===== config.mk =====
export PLATFORM = asap7
export DESIGN_NAME = serializer
export DESIGN_NICKNAME = d
export VERILOG_FILES = /design/src/rtl/ddr_serdes_pkg.sv /design/src/rtl/serializer_holding_buffer.sv /design/src/rtl/serializer.sv
export SDC_FILE = /design/constraint.sdc
export NUM_CORES = 1
export LEC_CHECK = 0
export CAP_MARGIN = 20
export CORE_MARGIN = 1.5
export CORE_UTILIZATION = 55
export CORNER = TC
export DETAILED_ROUTE_END_ITERATION = 16
export DONT_BUFFER_PORTS = 1
export GPL_TIMING_DRIVEN = 0
export HOLD_SLACK_MARGIN = 2.0
export PLACE_DENSITY = 0.82
export SETUP_SLACK_MARGIN = 2.0
export SLEW_MARGIN = 20
export SYNTH_ARGS = -nofsm -noshare
export SYNTH_HDL_FRONTEND = slang
export SYNTH_SLANG_ARGS = --single-unit

===== constraint.sdc =====
# times in ps, capacitances in fF
create_clock -name high_speed_clock -period 230 [get_ports high_speed_clock]
set_clock_uncertainty 20 [all_clocks]
set_input_delay 69 -clock high_speed_clock [delete_from_list [all_inputs] [get_ports high_speed_clock]]
set_output_delay 69 -clock high_speed_clock [all_outputs]
set_load 2 [all_outputs]

===== src/rtl/ddr_serdes_pkg.sv =====
// Shared definitions for the DDR serializer/deserializer pair: default
// geometry, the one-bit FSM encoding and the slice-index width helper.
package ddr_serdes_pkg;

   localparam int D_DEFAULT = 8;
   localparam int S_DEFAULT = 4;

   typedef logic [0:0] state_t;

   localparam state_t ST_IDLE  = 1'b0;
   localparam state_t ST_SHIFT = 1'b1;

   // Width of a slice index for a word of `value` slices; never below one bit.
   function automatic int clog2(input int value);
      int w;
      w = 0;
      while ((1 << w) < value) begin
         w = w + 1;
      end
      return (w < 1) ? 1 : w;
   endfunction

endpackage


===== src/rtl/serializer_holding_buffer.sv =====
// One-entry holding register for the serializer: keeps the next word while the
// shifter is still busy with the current one. A push and a pop in the same
// cycle hand the old word out and keep the new one, so order stays FIFO.
module serializer_holding_buffer
   import ddr_serdes_pkg::*;
#(
   parameter int W = D_DEFAULT * S_DEFAULT
) (
   input  logic         i_clk,
   input  logic         i_rst_n,
   input  logic         i_push,
   input  logic [W-1:0] i_word,
   input  logic         i_pop,
   output logic [W-1:0] o_word,
   output logic         o_full
);

   logic [W-1:0] r_word;
   logic         r_full;

   // Capture a pushed word; the full flag drops only on a pop without a push.
   always_ff @(posedge i_clk or negedge i_rst_n) begin
      if (!i_rst_n) begin
         r_word <= '0;
         r_full <= 1'b0;
      end else if (i_push) begin
         r_word <= i_word;
         r_full <= 1'b1;
      end else if (i_pop) begin
         r_full <= 1'b0;
      end
   end

   assign o_word = r_word;
   assign o_full = r_full;

endmodule


===== src/rtl/serializer.sv =====
// Parallel-to-serial converter: one D*S-bit word out as S D-bit slices,
// least-significant slice first, one slice per clock.
// Build option: SERIALIZER_IDLE_PATTERN_EN drives IDLE_PATTERN on data_out
// while idle and in reset; otherwise idle data_out is zero.
//
//   state    | meaning
//   ---------+------------------------------------------------------------
//   ST_IDLE  | no live slice; data_out_valid=0, data_out = idle value
//   ST_SHIFT | emitting slice r_cnt (0..S-1) of the word in r_shift
module serializer
   import ddr_serdes_pkg::*;
#(
   parameter int           D            = D_DEFAULT,
   parameter int           S            = S_DEFAULT,
   parameter logic [D-1:0] IDLE_PATTERN = '0
) (
   input  logic             high_speed_clock,
   input  logic             reset_n,
   input  logic [D*S-1:0]   data_in,
   input  logic             data_in_valid,
   output logic             data_in_ready,
   output logic [D-1:0]     data_out,
   output logic             data_out_valid
);

   localparam int W  = D * S;
   localparam int CW = clog2(S);
   localparam logic [CW-1:0] LAST_SLICE = CW'(S - 1);

`ifdef SERIALIZER_IDLE_PATTERN_EN
   localparam logic [D-1:0] IDLE_VALUE = IDLE_PATTERN;
`else
   // Pattern stays in the parameter list for drop-in compatibility but is masked off.
   localparam logic [D-1:0] IDLE_VALUE = IDLE_PATTERN & {D{1'b0}};
`endif

   state_t        r_state;
   logic [CW-1:0] r_cnt;
   logic [W-1:0]  r_shift;

   logic          w_buf_full;
   logic [W-1:0]  w_buf_word;
   logic          w_accept;
   logic          w_last;
   logic          w_bypass;
   logic          w_push;
   logic          w_pop;

   // Ready is the registered inverse of the buffer flag, so it never depends on data_in_valid.
   assign data_in_ready = !w_buf_full;
   assign w_accept      = data_in_valid && !w_buf_full;
   assign w_last        = (r_state == ST_SHIFT) && (r_cnt == LAST_SLICE);

   // A new word goes straight to the shifter when the shifter is free at the next edge
   // and nothing older is waiting; otherwise it parks in the holding buffer.
   assign w_bypass = w_accept && ((r_state == ST_IDLE) || (w_last && !w_buf_full));
   assign w_push   = w_accept && !w_bypass;
   assign w_pop    = w_last && w_buf_full;

   serializer_holding_buffer #(
      .W (W)
   ) u_hold (
      .i_clk   (high_speed_clock),
      .i_rst_n (reset_n),
      .i_push  (w_push),
      .i_word  (data_in),
      .i_pop   (w_pop),
      .o_word  (w_buf_word),
      .o_full  (w_buf_full)
   );

   // FSM, slice counter and shifter: load on accept or drain, shift by D otherwise.
   always_ff @(posedge high_speed_clock or negedge reset_n) begin
      if (!reset_n) begin
         r_state <= ST_IDLE;
         r_cnt   <= '0;
         r_shift <= '0;
      end else if (r_state == ST_IDLE) begin
         r_cnt <= '0;
         if (w_bypass) begin
            r_shift <= data_in;
            r_state <= ST_SHIFT;
         end
      end else begin
         if (w_last) begin
            r_cnt <= '0;
            if (w_pop) begin
               // Buffered word is older than anything arriving now.
               r_shift <= w_buf_word;
            end else if (w_bypass) begin
               r_shift <= data_in;
            end else begin
               r_shift <= '0;
               r_state <= ST_IDLE;
            end
         end else begin
            r_cnt   <= r_cnt + CW'(1);
            r_shift <= r_shift >> D;
         end
      end
   end

   // Outputs come straight from registers; idle slots carry the idle value.
   always_comb begin
      data_out_valid = (r_state == ST_SHIFT);
      data_out       = IDLE_VALUE;
      if (r_state == ST_SHIFT) begin
         data_out = r_shift[D-1:0];
      end
   end

endmodule


Yosys cells after proc, flatten, opt, wreduce, memory -nomap -nowiden
Index checks and enable logic that the tools add are counted.

Flip-flop bits (word level): 68. Input bits: 35. Output and inout bits: 10.

$add $sub $neg: 1. Equality and inequality tests: 1. Multiplexer cells: 14. Bitwise operators: 1. Reduce and logical (&&, ||, !) cells: 11.

Operator list (number): $mux W32 (5); $mux W8 (1); $logic_and A1 B1 Y1 (6); $mux W1 (6); $mux W2 (2); $reduce_bool A2 Y1 (2); $add A2 B1 Y2 const B (1); $eq A2 B2 Y1 const B (1); $logic_not A1 Y1 (2); $logic_or A1 B1 Y1 (1); $not A1 Y1 (1).

Depth between registers and ports, before layout
Gate-level depths: netlist of the first run.

Word-level depth: 9. Gate-level depth with buffers: 7.

Hierarchy
Synthesis of the first run repeated with hierarchy kept, for this count alone.

Cell total of the unflattened synthesis: 409. Area total of the unflattened synthesis: 58.087 µm².

By module, submodules not included: serializer (times used 1, cells an instance 270, area an instance 37.164 µm², seq. area each 13.268 µm²); serializer_holding_buffer (times used 1, cells an instance 139, area an instance 20.922 µm², seq. area each 12.510 µm²).

Worst setup path after synthesis of the first run
OpenSTA, ideal clock, no wires.

Kind: register -> register. Start point: reg u_hold.r_full (netlist: u_hold.o_full). End point: reg r_shift[18]. Library setup time: 28.6 ps. Arrival time: 226.0 ps. Data required time: 181.4 ps. Slack: -44.6 ps. Cell stages (with the launch flop): 8. Period minus slack after synthesis: 274.6 ps. Path through: DFFASRHQNx1 > BUFx6f > NAND2x2 > BUFx6f > NAND2x2 > BUFx3 > OA211x2 > AOI22x1.

Word-level cells in the longest chain between the ends: 8.

Ends and longest elaborated chain: from (decl) (line serializer_holding_buffer.sv:19) `logic r_full;`; from (signal assigned) (line serializer_holding_buffer.sv:25) `r_full <= 1'b0;`; from (signal assigned) (line serializer_holding_buffer.sv:28) `r_full <= 1'b1;`; from (signal assigned) (line serializer_holding_buffer.sv:30) `r_full <= 1'b0;`; $logic_not A1 Y1 (line serializer.sv:51, serializer.sv:56); $logic_and A1 B1 Y1 (line serializer.sv:56) `assign w_bypass = w_accept && ((r_state == ST_IDLE) || (w_last && !w_buf_full));`; $logic_or A1 B1 Y1 (line serializer.sv:56); $logic_and A1 B1 Y1 (line serializer.sv:56); $mux W32 (line serializer.sv:90) `end else if (w_bypass) begin`; $mux W32 (line serializer.sv:87) `if (w_pop) begin`; $mux W32 (line serializer.sv:85) `if (w_last) begin`; $mux W32 (line serializer.sv:78) `end else if (r_state == ST_IDLE) begin`; to (signal assigned) (line serializer.sv:81) `r_shift <= data_in;`; to (signal assigned) (line serializer.sv:89) `r_shift <= w_buf_word;`; to (signal assigned) (line serializer.sv:91) `r_shift <= data_in;`; to (decl) (line serializer.sv:39) `logic [W-1:0] r_shift;`.

Parallel ways exist; a longest one is shown, timed or not. A chain may end at the register's enable or synchronous reset.

Final worst setup path of the first run
Start point: reg r_state (netlist: data_out_valid). End point: out data_out[4].

Word-level cells in the longest chain between the ends: 1.

Ends and longest elaborated chain: from (decl) (line serializer.sv:37) `state_t r_state;`; from (signal assigned) (line serializer.sv:75) `r_state <= ST_IDLE;`; from (signal assigned) (line serializer.sv:82) `r_state <= ST_SHIFT;`; from (signal assigned) (line serializer.sv:94) `r_state <= ST_IDLE;`; $mux W8 (line serializer.sv:107) `if (r_state == ST_SHIFT) begin`; to (decl) (line serializer.sv:22) `output logic [D-1:0] data_out,`.

No other way between the ends.

==> results of run 1 <==
## registers in the layout (all words and copies together), names as in the netlist
signal          cells
r_cnt               2
data_out_valid      1
r_shift            32
u_hold.o_word      32
u_hold.o_full       1
## final cells by class
type                            count  area, sq um
Buffer                             21         3.51
Inverter                            8        0.394
Tap cell                           70         2.04
Tie cell                           68         2.97
Sequential cell                    68         25.8
Fill cell                         329         18.4
Clock inverter                      3        0.219
Multi-Input combinational cell    215         25.5
Timing Repair Buffer              100         10.7
Clock buffer                       13         1.28
## report_power, final
part	total, mW	leakage, nW	internal, mW	switching, mW
sequential	0.759	11.6	0.591	0.169
combinational	1.40	45.8	0.767	0.633
clock	0.220	1.70	0.0956	0.124
## worst paths after layout
| path | start | end | slack [ps] | depth (start not counted) |
|---|---|---|---|---|
| max in group asynchronous | reset_n | u_hold.o_full | 130 | 3 |
| worst min-delay path | data_in[30] | u_hold.o_word[30] | 6 | 2 |
| worst min register to register | r_shift[15] | r_shift[15] | 35 | 1 |
| worst max-delay path | data_out_valid | data_out[4] | -64 | 3 |
| min in group asynchronous | reset_n | r_shift[1] | 18 | 3 |
| worst max register to register | u_hold.o_full | r_shift[30] | -63 | 8 |
## placed cells by master, fill, tap and decap left out
master                   Yosys  final
BUFx2_ASAP7_75t_R            7     75
DFFASRHQNx1_ASAP7_75t_R     68     68
TIEHIx1_ASAP7_75t_R          1     68
AO21x1_ASAP7_75t_R          38     38
BUFx6f_ASAP7_75t_R           8     31
NOR2x2_ASAP7_75t_R           0     30
AOI22x1_ASAP7_75t_R         29     29
NAND2x2_ASAP7_75t_R          2     24
OA211x2_ASAP7_75t_R         18     18
OR2x2_ASAP7_75t_R           18     17
BUFx12f_ASAP7_75t_R          3     15
NOR2x1_ASAP7_75t_R          42     12
NAND2x1_ASAP7_75t_R         33     11
BUFx3_ASAP7_75t_R            6      8
OA222x2_ASAP7_75t_R          7      7
INVx1_ASAP7_75t_R            8      6
OA21x2_ASAP7_75t_R           6      6
INVx3_ASAP7_75t_R            0      4
OR3x1_ASAP7_75t_R            4      4
AND2x4_ASAP7_75t_R           0      4
AND3x1_ASAP7_75t_R           3      3
BUFx8_ASAP7_75t_R            0      3
AND2x2_ASAP7_75t_R           6      2
AND4x1_ASAP7_75t_R           2      2
OAI21x1_ASAP7_75t_R          2      2
OR2x6_ASAP7_75t_R            0      2
AO32x1_ASAP7_75t_R           2      2
INVx2_ASAP7_75t_R            0      1
XOR2x2_ASAP7_75t_R           1      1
OR4x1_ASAP7_75t_R            1      1
BUFx10_ASAP7_75t_R           0      1
BUFx4f_ASAP7_75t_R           1      1
## per-stage QoR
step / setup TNS (ps) / total power, mW / util [%] / hold slack (ps) / setup slack [ps]
floorplan: -1674 / 1.67 / - / 27.8 / -40.3
global placement: -2759 / 1.77 / 64.0 / 30.2 / -56.0
detailed placement: -2849 / 1.79 / 64.0 / 29.5 / -57.8
CTS: -3493 / 2.26 / 75.7 / 2.04 / -63.7
global route: -4575 / 2.45 / 79.7 / 2.63 / -73.4
finish: -4044 / 2.38 / 79.7 / 6.40 / -64.2
## cell families (layout without fill, tap and decap cells)
group                  after synthesis  count (layout)  synth area share (%)
AO/OA/AOI/OAI                      102             102                  23.3
XOR/XNOR                             1               1                 0.313
buffers and inverters               33             145                  6.74
flip-flops                          68              68                  50.3
other                                1              68                0.0853
AND/OR/NAND/NOR                    111             112                  19.3
## layer usage
layer,global-route usage (%),wire length [um],share of wire [%]
M7,0,0,0
M3,19.5,680,51
M4,3.15,185,14
M6,0,0,0
M5,2.66,42,3.2
M2,21.2,417,31
## what timing repair did
action,in CTS,in global routing
setup buffers,18,9
hold buffers,46,18
pin swaps,35,29
endpoints found under the hold margin,131,34
cloned,11,1
endpoints found under the setup margin,75,76
## worst max-delay path: cells and delay by family (launching register included)
family	cells	cell delay, ps
buffers and inverters	2	49
DFF	1	75
and+or+nand+nor	1	14
==> out/qor.log, run 1 <==
qor: final_layout.layout.nets 526
qor: sta.worst_margin_slew 104 ps
qor: min_path.hold_path.class primary input to register
qor: sta.final_cycle_share 128%
qor: floorplanning.core_region_area 90.8 sq um
qor: worst_setup_path.critical_path.max_fanout 5
qor: logic_synthesis.synth.most_common_cell DFFASRHQNx1_ASAP7_75t_R
qor: worst_setup_path.crit_path_end_kind output pin
qor: route.drt_pass1_iterations 4
qor: route.detail_route.wirelength 1330 um
qor: worst_setup_path.cpPeakStageDelay 75 ps
qor: worst_setup_path.crit_path_cell_trace BUFx6f, BUFx12f, NOR2x2
qor: route.ant_nets 0
qor: clocking.cts.sinks 68
qor: sta.final-hold-violation-count 0
qor: clocking.clock_latency 64 ps
qor: final_layout.finalNonFillerCells 566
qor: worst_setup_path.setup.worst_path.start_class register
qor: global_route.grt_start_max_net_pins 69
qor: clocking.path_clk_slew 33 ps
qor: sta.count_of_final_setup_violators 75
qor: global_route.grt_remaining_overflow 0
qor: logic_synthesis.synthCells 316
qor: logic_synthesis.synthesis.area 51.3 sq um
qor: global_route.grtUsageTotal 9.53%
qor: worst_setup_path.cp_data_required_time 141 ps
qor: logic_synthesis.seq_area_frac_synth 50.3%
qor: logic_synthesis.synthTopCellsByArea DFFASRHQNx1_ASAP7_75t_R 50%, AOI22x1_ASAP7_75t_R 8.2%, NOR2x1_ASAP7_75t_R 7.2%
qor: floorplanning.dieHeight 12.7 um
qor: clocking.clock_tree.buffer_depth 2
qor: logic_synthesis.yosysWarnings 1
qor: status.outcome finished with violations
qor: sta.unrepaired_setup_endpoints_after_global_routing true
qor: worst_setup_path.critical-path-slowest-cell DFFASRHQNx1_ASAP7_75t_R
qor: logic_synthesis.post_synth_most_frequent_cells 68 x DFFASRHQNx1_ASAP7_75t_R, 42 x NOR2x1_ASAP7_75t_R, 38 x AO21x1_ASAP7_75t_R
qor: global_route.first_global_vias 3692
qor: sta.max_slew_margin 67.6%
qor: status.violations_in_the_final_reports negative setup slack
qor: pwr.cellLeakagePower 59.1 nW
qor: sta.timing.fmax 3400 MHz
qor: floorplanning.start_util 56.4%
qor: route.detailroute.via_count 4043
qor: logic_synthesis.synth.lib_cells_used.distinct 25
qor: worst_setup_path.worstPathArrival 205 ps
qor: route.remaining_design_rule_violation_count 0
qor: worst_setup_path.timing.setup.critical_path_class register to output pin
qor: floorplanning.ioPinCount 45
qor: clocking.numCtsBuffers 9
qor: logic_synthesis.synth_top_cell_by_area DFFASRHQNx1_ASAP7_75t_R
qor: sta.finalMaxSlewViolations 0
qor: placement.placed_area 58.1 sq um
qor: floorplanning.die-area 160 sq um
qor: placement.port-buffer-count 0
qor: route.vias_per_cell 7.14
qor: final_layout.finalInstanceArea 72.4 sq um
qor: clocking.htreeDepth 3
qor: final_layout.post_route_cells_drive_above_1_share 50.4%
qor: floorplanning.placementRows 35
qor: final_layout.antenna_cells 0
qor: placement.placed_cells_incl_taps 453
qor: floorplanning.dieWidth 12.7 um
qor: pwr.highest_ir_drop_seen_on_vdd 9980 uV
qor: route.routedWlPerCell 2.34 um
qor: logic_synthesis.syn_area_per_cell 0.162 sq um
qor: placement.detailed_place_hpwl 762 um
qor: logic_synthesis.postSynth.topFlopCell DFFASRHQNx1_ASAP7_75t_R
qor: final_layout.syn2layout_area_growth 41.2%
qor: sta.post-route-worst-setup-slack -64.2 ps
qor: logic_synthesis.ys_async_sr_fraction 100%
qor: sta.period_needed 294 ps
qor: pwr.power.density 32900 nW/um^2
qor: flow_run.maxCapViolCount 0
qor: clocking.clk_root_buffer_cell BUFx2_ASAP7_75t_R
qor: route.drt-initial-drc-count 114
qor: logic_synthesis.synthDominantCellAreaShare 50.3%
qor: global_route.grt_first_pass_wirelength 1960 um
qor: clocking.cts_tree done
qor: placement.place_congestion 0.532
qor: logic_synthesis.synth.ff_latch_count 68
Power figures use the tool's default switching activity.
==> inputs of run 2 (changes only) <==
--- a/config.mk
+++ b/config.mk
@@ -6,14 +6,17 @@
 export NUM_CORES = 1
 export LEC_CHECK = 0
 export CAP_MARGIN = 20
+export CELL_PAD_IN_SITES_DETAIL_PLACEMENT = 1
+export CELL_PAD_IN_SITES_GLOBAL_PLACEMENT = 1
 export CORE_MARGIN = 1.5
-export CORE_UTILIZATION = 55
+export CORE_UTILIZATION = 47
 export CORNER = TC
+export CTS_CLUSTER_DIAMETER = 5
 export DETAILED_ROUTE_END_ITERATION = 16
 export DONT_BUFFER_PORTS = 1
 export GPL_TIMING_DRIVEN = 0
 export HOLD_SLACK_MARGIN = 2.0
-export PLACE_DENSITY = 0.82
+export PLACE_DENSITY = 0.84
 export SETUP_SLACK_MARGIN = 2.0
 export SLEW_MARGIN = 20
 export SYNTH_ARGS = -nofsm -noshare
==> run 2 against run 1 <==
Compared with the run above:
- cell area rose by 1.1%
- the flow still finishes with violations (negative setup slack)
- critical endpoint is now r_shift[22]
- largest power group unchanged
- total power rose by 2.4%
- first-iteration DRC count rose by 49%
- core utilization fell by 11 points
==> out/qor.log, run 2 (synthesis results as in run 1) <==
qor: status.outcome finished with violations
qor: status.violations_in_the_final_reports negative setup slack
qor: route.detail_route.wirelength 1640 um [+23%]
qor: pwr.cellLeakagePower 61.1 nW [+3.4%]
qor: global_route.grt_start_max_net_pins 69 [unchanged]
qor: worst_setup_path.worst_setup_path_startpoint u_hold.o_full
qor: clocking.clk_root_buffer_cell BUFx2_ASAP7_75t_R
qor: pwr.sequentialPowerShare 31.4% [-0.5 points]
qor: sta.timing.fmax 3410 MHz [+0.18%]
qor: final_layout.layout.nets 534 [+1.5%]
qor: final_layout.antenna_cells 0 [unchanged]
qor: route.drt_pass1_iterations 3 [-1]
qor: placement.placed_cells_incl_taps 459 [+1.3%]
qor: worst_setup_path.sum_of_buffers_and_inverters_on_the_critical_path 2 [unchanged]
qor: worst_setup_path.critical-path-slowest-cell DFFASRHQNx1_ASAP7_75t_R
qor: pwr.power_report.internal_total 1.48 mW [+1.7%]
qor: route.drt-initial-drc-count 170 [+49%]
qor: floorplanning.dieHeight 13.4 um [+6.2%]
qor: pwr.power.switching_fraction 39.3% [+0.44 points]
qor: worst_setup_path.critical_path_cell_count 6 [+3]
qor: floorplanning.dieWidth 13.4 um [+6.2%]
qor: pwr.power.density 33300 nW/um^2 [+1.3%]
qor: min_path.timing.hold.worst.start data_in[4]
qor: global_route.grt.busiest_layer M2
qor: pwr.p_comb_share 59.7% [+0.9 points]
qor: pwr.highest_ir_drop_seen_on_vdd 11700 uV [+18%]
qor: worst_setup_path.crit_path_end_kind register
qor: route.routedWlPerCell 2.82 um [+21%]
qor: sta.count_of_final_setup_violators 76 [+1.3%]
qor: pwr.clkPwrFrac 8.9% [-0.3 points]
qor: global_route.global_route.usage.m3 21.0% [+1.5 points]
qor: worst_setup_path.ff2ff_setup_slack -64 ps [about the same]
qor: final_layout.syn2layout_area_growth 42.7%
qor: worst_setup_path.crit_path_cell_trace OR3x1, BUFx6f, BUFx6f, OR2x2, OA211x2, AOI22x1
qor: clocking.path_clk_slew 32 ps [about the same]
qor: clocking.cts_tree done
qor: worst_setup_path.worstRegToRegCells 6 [-2]
qor: global_route.grtUsageTotal 9.86% [+0.34 points]
qor: global_route.grtUsagem4 3.08% [-0.076 points]
qor: placement.place_congestion 0.509 [-4.4%]
qor: worst_setup_path.worstPathArrival 320 ps [+115 ps]
qor: floorplanning.ioPinCount 45 [unchanged]
qor: worst_setup_path.critical-path-top-delay-family flip-flops
qor: sta.finalMaxSlewViolations 0 [unchanged]
qor: final_layout.finish.utilization 68.4% [-11 points]
qor: global_route.first_global_vias 3827 [+3.7%]
qor: clocking.cts.sinks 68 [unchanged]
qor: route.detailroute.via_count 4254 [+5.2%]
qor: clocking.htreeDepth 3 [unchanged]
qor: sta.final_cycle_share 128% [-0.23 points]
qor: final_layout.layout_commonest_cell BUFx2_ASAP7_75t_R
qor: sta.unrepaired_setup_endpoints_after_global_routing true
qor: floorplanning.die-area 181 sq um [+13%]
qor: worst_setup_path.timing.setup.critical_path_class register to register
qor: worst_setup_path.critical_path.max_fanout 5 [unchanged]
qor: min_path.number_of_cells_traversed_by_the_worst_hold_path 3 [+1]
qor: final_layout.finalNonFillerCells 579 [+2.3%]
qor: placement.port-buffer-count 0 [unchanged]
qor: pwr.netSwitchingPower 0.959 mW [+3.6%]
qor: placement.detailed_place_hpwl 844 um [+11%]
qor: floorplanning.placementRows 38 [+8.6%]
qor: global_route.grt_remaining_overflow 0 [unchanged]
qor: route.vias_per_cell 7.35 [+2.9%]
qor: floorplanning.core_region_area 107 sq um [+18%]
qor: sta.post-route-worst-setup-slack -63.6 ps [+0.519 ps]
qor: sta.max_slew_margin 59.9% [-7.7 points]
qor: clocking.numCtsBuffers 9 [unchanged]
qor: min_path.hold_path.class primary input to register
qor: sta.worst_margin_slew 128 ps [+24.6 ps]
qor: sta.period_needed 294 ps [-0.520 ps]
qor: route.remaining_design_rule_violation_count 0 [unchanged]
qor: floorplanning.start_util 47.9% [-8.5 points]
qor: global_route.grt_first_pass_wirelength 2170 um [+11%]
qor: route.ant_nets 0 [unchanged]
qor: sta.final-hold-violation-count 0 [unchanged]
qor: flow_run.maxCapViolCount 0 [unchanged]
qor: global_route.grt_util_m2 21.1% [-0.10 points]
qor: route.wl_m4 193 um [+4.3%]
qor: route.route.layer.m2.wl 526 um [+26%]
qor: clocking.clock_latency 65 ps [about the same]
qor: worst_setup_path.cp_data_required_time 257 ps [+116 ps]
qor: final_layout.most-common-layout-cells 78 x BUFx2_ASAP7_75t_R, 68 x DFFASRHQNx1_ASAP7_75t_R, 68 x TIEHIx1_ASAP7_75t_R, 38 x AO21x1_ASAP7_75t_R, 32 x NOR2x2_ASAP7_75t_R
qor: route.m3WireLength 857 um [+26%]
qor: clocking.clock_tree.buffer_depth 2 [unchanged]
qor: worst_setup_path.cpPeakStageDelay 85 ps [+10 ps]
qor: worst_setup_path.setup.worst_path.start_class register
qor: worst_setup_path.crit_top_cell BUFx6f_ASAP7_75t_R
qor: final_layout.post_route_cells_drive_above_1_share 48.7% [-1.7 points]
qor: worst_setup_path.crit-reg2reg-launch u_hold.o_full
==> run 2: timing repair <==
| item | 4_1_cts | 5_1_grt |
|---|---|---|
| setup endpoints to repair | 75 | 75 |
| gates cloned | 8 | 7 |
| setup buffers | 19 | 9 |
| endpoints found under the hold margin | 131 | 21 |
| pin swaps | 25 | 26 |
| hold buffers | 58 | 7 |
==> run 2: worst min-delay path: cells and delay by family <==
family | cells | cell delay [ps]
AOI/OAI and AO/OA | 2 | 34
and+or+nand+nor | 1 | 7
==> run 2: layer usage <==
| metal | part of all wire (%) | up-vias |
|---|---|---|
| M6 | 0 | 0 |
| M2 | 32 | 2427 |
| M7 | 0 | - |
| M5 | 3.5 | 0 |
| M1 | - | 1402 |
| M4 | 12 | 48 |
| M3 | 52 | 377 |
==> run 2: area by class of cell <==
cell class / instances / area [sq um]
Tap cell: 76 / 2.22
Inverter: 8 / 0.437
Buffer: 23 / 4.32
Multi-Input combinational cell: 215 / 24.8
Clock inverter: 1 / 0.0729
Timing Repair Buffer: 106 / 11.3
Tie cell: 68 / 2.97
Clock buffer: 14 / 1.33
Sequential cell: 68 / 25.8
Fill cell: 733 / 33.8
==> run 2: power groups by stage <==
stage / Clock [mW] / Sequential, mW / Combinational (mW)
floorplan: 0 / 0.731 / 0.938
global route: 0.230 / 0.773 / 1.50
detailed placement: 0 / 0.756 / 1.04
global placement: 0 / 0.750 / 1.02
finish: 0.217 / 0.764 / 1.46
CTS: 0.213 / 0.755 / 1.31
==> run 2: stage by stage <==
step | setup slack [ps] | area (sq um) | hold slack, ps | power, mW | TNS (ps)
after detailed placement | -59.8 | 58.3 | 29.9 | 1.80 | -2987
after floorplan | -40.3 | 56.1 | 27.8 | 1.67 | -1674
after global placement | -57.9 | 58.3 | 29.8 | 1.77 | -2799
after CTS | -58.7 | 69.8 | 2.65 | 2.28 | -3175
final | -63.6 | 73.2 | 7.98 | 2.44 | -3714
after global routing | -74.1 | 73.2 | 2.89 | 2.50 | -4092
==> run 2: final timing paths <==
check,end
worst max-delay path,r_shift[22]
worst min-delay path,r_shift[4]
worst max register to register,r_shift[22]
worst min register to register,r_shift[28]
max in group asynchronous,u_hold.o_word[22]
min in group asynchronous,r_shift[0]
==> inputs of run 3 (changes only) <==
--- a/config.mk
+++ b/config.mk
@@ -17,6 +17,7 @@
 export GPL_TIMING_DRIVEN = 0
 export HOLD_SLACK_MARGIN = 2.0
 export PLACE_DENSITY = 0.84
+export REMOVE_ABC_BUFFERS = 1
 export SETUP_SLACK_MARGIN = 2.0
 export SLEW_MARGIN = 20
 export SYNTH_ARGS = -nofsm -noshare
==> run 3 against run 2 <==
Compared with the run above:
- first-iteration DRC count down 23%
- cell area down 3.1%
- sequential power about the same
- maximum frequency down 0.64%
- register-to-register slack worse by 2 ps
- the flow still finishes with violations (negative setup slack)
- via count down 4.4%
- core utilization down 2.1 points
- total power down 5.3%
- worst hold slack worse by 1.6 ps
- combinational power down 9.6%
- critical path depth down 1
- clock power about the same
==> out/qor.log, run 3 (synthesis results as in run 1) <==
qor: clocking.clock_latency 67 ps [+2 ps]
qor: sta.unrepaired_setup_endpoints_after_global_routing true
qor: clocking.clock_tree.buffer_depth 2 [unchanged]
qor: floorplanning.ioPinCount 45 [unchanged]
qor: final_layout.layout.nets 532 [-0.37%]
qor: sta.final-hold-violation-count 0 [unchanged]
qor: worst_setup_path.setup.worst_path.start_class register
qor: final_layout.finish.utilization 66.3% [-2.1 points]
qor: clocking.htreeDepth 3 [unchanged]
qor: floorplanning.start_util 47.9% [unchanged]
qor: worst_setup_path.worstPathArrival 322 ps [+2 ps]
qor: final_layout.most-common-layout-cells 77 x BUFx2_ASAP7_75t_R, 68 x DFFASRHQNx1_ASAP7_75t_R, 68 x TIEHIx1_ASAP7_75t_R, 37 x AO21x1_ASAP7_75t_R, 33 x NOR2x2_ASAP7_75t_R
qor: global_route.grt_start_max_net_pins 69 [unchanged]
qor: placement.detailed_place_hpwl 685 um [-19%]
qor: pwr.p_comb_share 57.4% [-2.3 points]
qor: sta.count_of_final_setup_violators 76 [unchanged]
qor: worst_setup_path.crit-reg2reg-launch u_hold.o_full
qor: route.detailroute.via_count 4067 [-4.4%]
qor: clocking.cts_tree done
qor: route.detail_route.wirelength 1470 um [-10%]
qor: placement.port-buffer-count 0 [unchanged]
qor: clocking.path_clk_slew 35 ps [+3 ps]
qor: route.vias_per_cell 7.04 [-4.2%]
qor: worst_setup_path.cpPeakStageDelay 99 ps [+14 ps]
qor: clocking.numCtsBuffers 9 [unchanged]
qor: status.outcome finished with violations
qor: worst_setup_path.worstRegToRegCells 5 [-1]
qor: sta.final_cycle_share 128% [+0.82 points]
qor: worst_setup_path.worst_setup_path_startpoint u_hold.o_full
qor: pwr.highest_ir_drop_seen_on_vdd 13100 uV [+11%]
qor: worst_setup_path.r2r-end r_shift[10]
qor: floorplanning.placementRows 38 [unchanged]
qor: final_layout.antenna_cells 0 [unchanged]
qor: flow_run.maxCapViolCount 0 [unchanged]
qor: worst_setup_path.ff2ff_setup_slack -66 ps [-2 ps]
qor: worst_setup_path.crit_path_end_kind register
qor: route.drt_pass1_iterations 4 [+1]
qor: worst_setup_path.sum_of_buffers_and_inverters_on_the_critical_path 1 [-1]
qor: pwr.netSwitchingPower 0.922 mW [-3.8%]
qor: route.m3WireLength 809 um [-5.6%]
qor: pwr.sequentialPowerShare 33.1% [+1.7 points]
qor: min_path.hold_path.class primary input to register
qor: min_path.worstHoldEndpoint r_shift[4]
qor: route.remaining_design_rule_violation_count 0 [unchanged]
qor: min_path.timing.hold.worst.start data_in[4]
qor: floorplanning.dieWidth 13.4 um [unchanged]
qor: final_layout.syn2layout_area_growth 38.3%
qor: route.wl_m4 143 um [-26%]
qor: min_path.number_of_cells_traversed_by_the_worst_hold_path 3 [unchanged]
qor: global_route.grt_remaining_overflow 0 [unchanged]
qor: sta.finalMaxSlewViolations 0 [unchanged]
qor: floorplanning.core_region_area 107 sq um [unchanged]
qor: final_layout.nFillCells 742 [+1.2%]
qor: sta.whs 6.42 ps [-1.56 ps]
qor: pwr.power_report.internal_total 1.39 mW [-6.3%]
qor: placement.place_congestion 0.513 [+0.92%]
qor: sta.worst_margin_slew 117 ps [-11.5 ps]
qor: floorplanning.die-area 181 sq um [unchanged]
qor: worst_setup_path.critical-path-top-delay-family flip-flops
qor: sta.max_slew_margin 63.5% [+3.6 points]
qor: route.routedWlPerCell 2.54 um [-10%]
qor: route.route.layer.m2.wl 476 um [-9.5%]
qor: worst_setup_path.crit_path_cell_trace OR3x2, BUFx6f, OR2x2, OA211x2, AOI22x1
qor: final_layout.post_route_cells_drive_above_1_share 48.2% [-0.50 points]
qor: worst_setup_path.cp_data_required_time 256 ps [about the same]
qor: worst_setup_path.timing.setup.critical_path_class register to register
qor: final_layout.layout_commonest_cell BUFx2_ASAP7_75t_R
qor: sta.post-route-worst-setup-slack -65.5 ps [-1.90 ps]
qor: pwr.power.density 32500 nW/um^2 [-2.3%]
qor: final_layout.area.sequential 25.8 sq um [unchanged]
qor: sta.timing.fmax 3380 MHz [-0.64%]
qor: clocking.clk_root_buffer_cell BUFx2_ASAP7_75t_R
qor: clocking.cts.sinks 68 [unchanged]
qor: final_layout.multi_input_comb_area 24.8 sq um [+0.24%]
qor: worst_setup_path.critical-path-slowest-cell DFFASRHQNx1_ASAP7_75t_R
qor: route.ant_nets 0 [unchanged]
qor: global_route.grtUsageTotal 9.44% [-0.42 points]
qor: pwr.cellLeakagePower 55.6 nW [-9.1%]
qor: route.drt-initial-drc-count 131 [-23%]
qor: worst_setup_path.critical_path.max_fanout 9 [+4]
qor: sta.period_needed 296 ps [+1.90 ps]
qor: floorplanning.dieHeight 13.4 um [unchanged]
qor: status.violations_in_the_final_reports negative setup slack
qor: pwr.clkPwrFrac 9.5% [+0.6 points]
qor: pwr.power.switching_fraction 40.0% [+0.61 points]
qor: global_route.first_global_vias 3834 [+0.18%]
qor: global_route.grt_first_pass_wirelength 2130 um [-2.0%]
run 3: cell types whose count changed in the layout (fill, tap and decap cells not counted), sizes merged:
cell	previous run	this run
BUF	143	135
NAND2	35	37
OR2	19	18
INV	9	13
AND2	6	7
AO21	38	39
run 3: metrics by stage:
| stage | power (mW) | setup slack, ps | cells | setup TNS [ps] | cell area (sq um) |
|---|---|---|---|---|---|
| finish | 2.31 | -65.5 | 578 | -3911 | 70.9 |
| global route | 2.37 | -73.3 | 578 | -4414 | 70.9 |
| CTS | 2.22 | -66.3 | 554 | -3773 | 68.4 |
| detailed placement | 1.62 | -272 | 439 | -15380 | 54.0 |
| global placement | 1.59 | -408 | 434 | -20090 | 53.3 |
| floorplan | 1.49 | -313 | 358 | -13909 | 51.1 |
run 3: metal layers:
layer / GRT usage (%) / part of all wire, % / vias to the layer above
M7: 0 / 0 / -
M6: 0 / 0 / 0
M5: 1.99 / 2.5 / 0
M4: 3.45 / 9.8 / 38
M3: 20.9 / 55 / 287
M2: 19.3 / 32 / 2339
M1: - / - / 1403
run 3: how the worst max path moves through the flow:
stage,to,slack [ps],depth (start not counted)
floorplan,u_hold.o_word[24],-313,4
global placement,u_hold.o_word[24],-408,4
detailed placement,r_shift[15],-272,4
CTS,r_shift[10],-66,5
global route,r_shift[10],-73,5
finish,r_shift[10],-66,5
run 3: power groups by stage:
stage | combinational [mW] | sequential, mW | clock (mW)
2_1_floorplan | 0.753 | 0.734 | 0
3_3_place_gp | 0.833 | 0.755 | 0
3_5_place_dp | 0.856 | 0.761 | 0
4_1_cts | 1.25 | 0.752 | 0.213
5_1_grt | 1.37 | 0.773 | 0.231
6_report | 1.32 | 0.764 | 0.218
run 3: cell type report:
class | count | share of cell area (%)
well taps | 76 | 3.13
repair inverters | 2 | 0.164
repair buffers | 122 | 18.6
tie cells | 68 | 4.19
flip-flops and latches | 68 | 36.3
multi-input cells | 218 | 35.0
inverters | 8 | 0.576
clock inverters | 3 | 0.329
clock buffers | 13 | 1.67
run 3: worst min-delay path, cell delays in order:
cell,delay [ps]
NOR2x1_ASAP7_75t_R,7
OA222x2_ASAP7_75t_R,24
AOI22x1_ASAP7_75t_R,11
run 3: what timing repair did:
item,CTS,global route
endpoints found under the hold margin,132,41
setup buffers,39,8
hold buffers,50,17
cloned,11,0
pin swaps,28,10
endpoints found under the setup margin,78,78
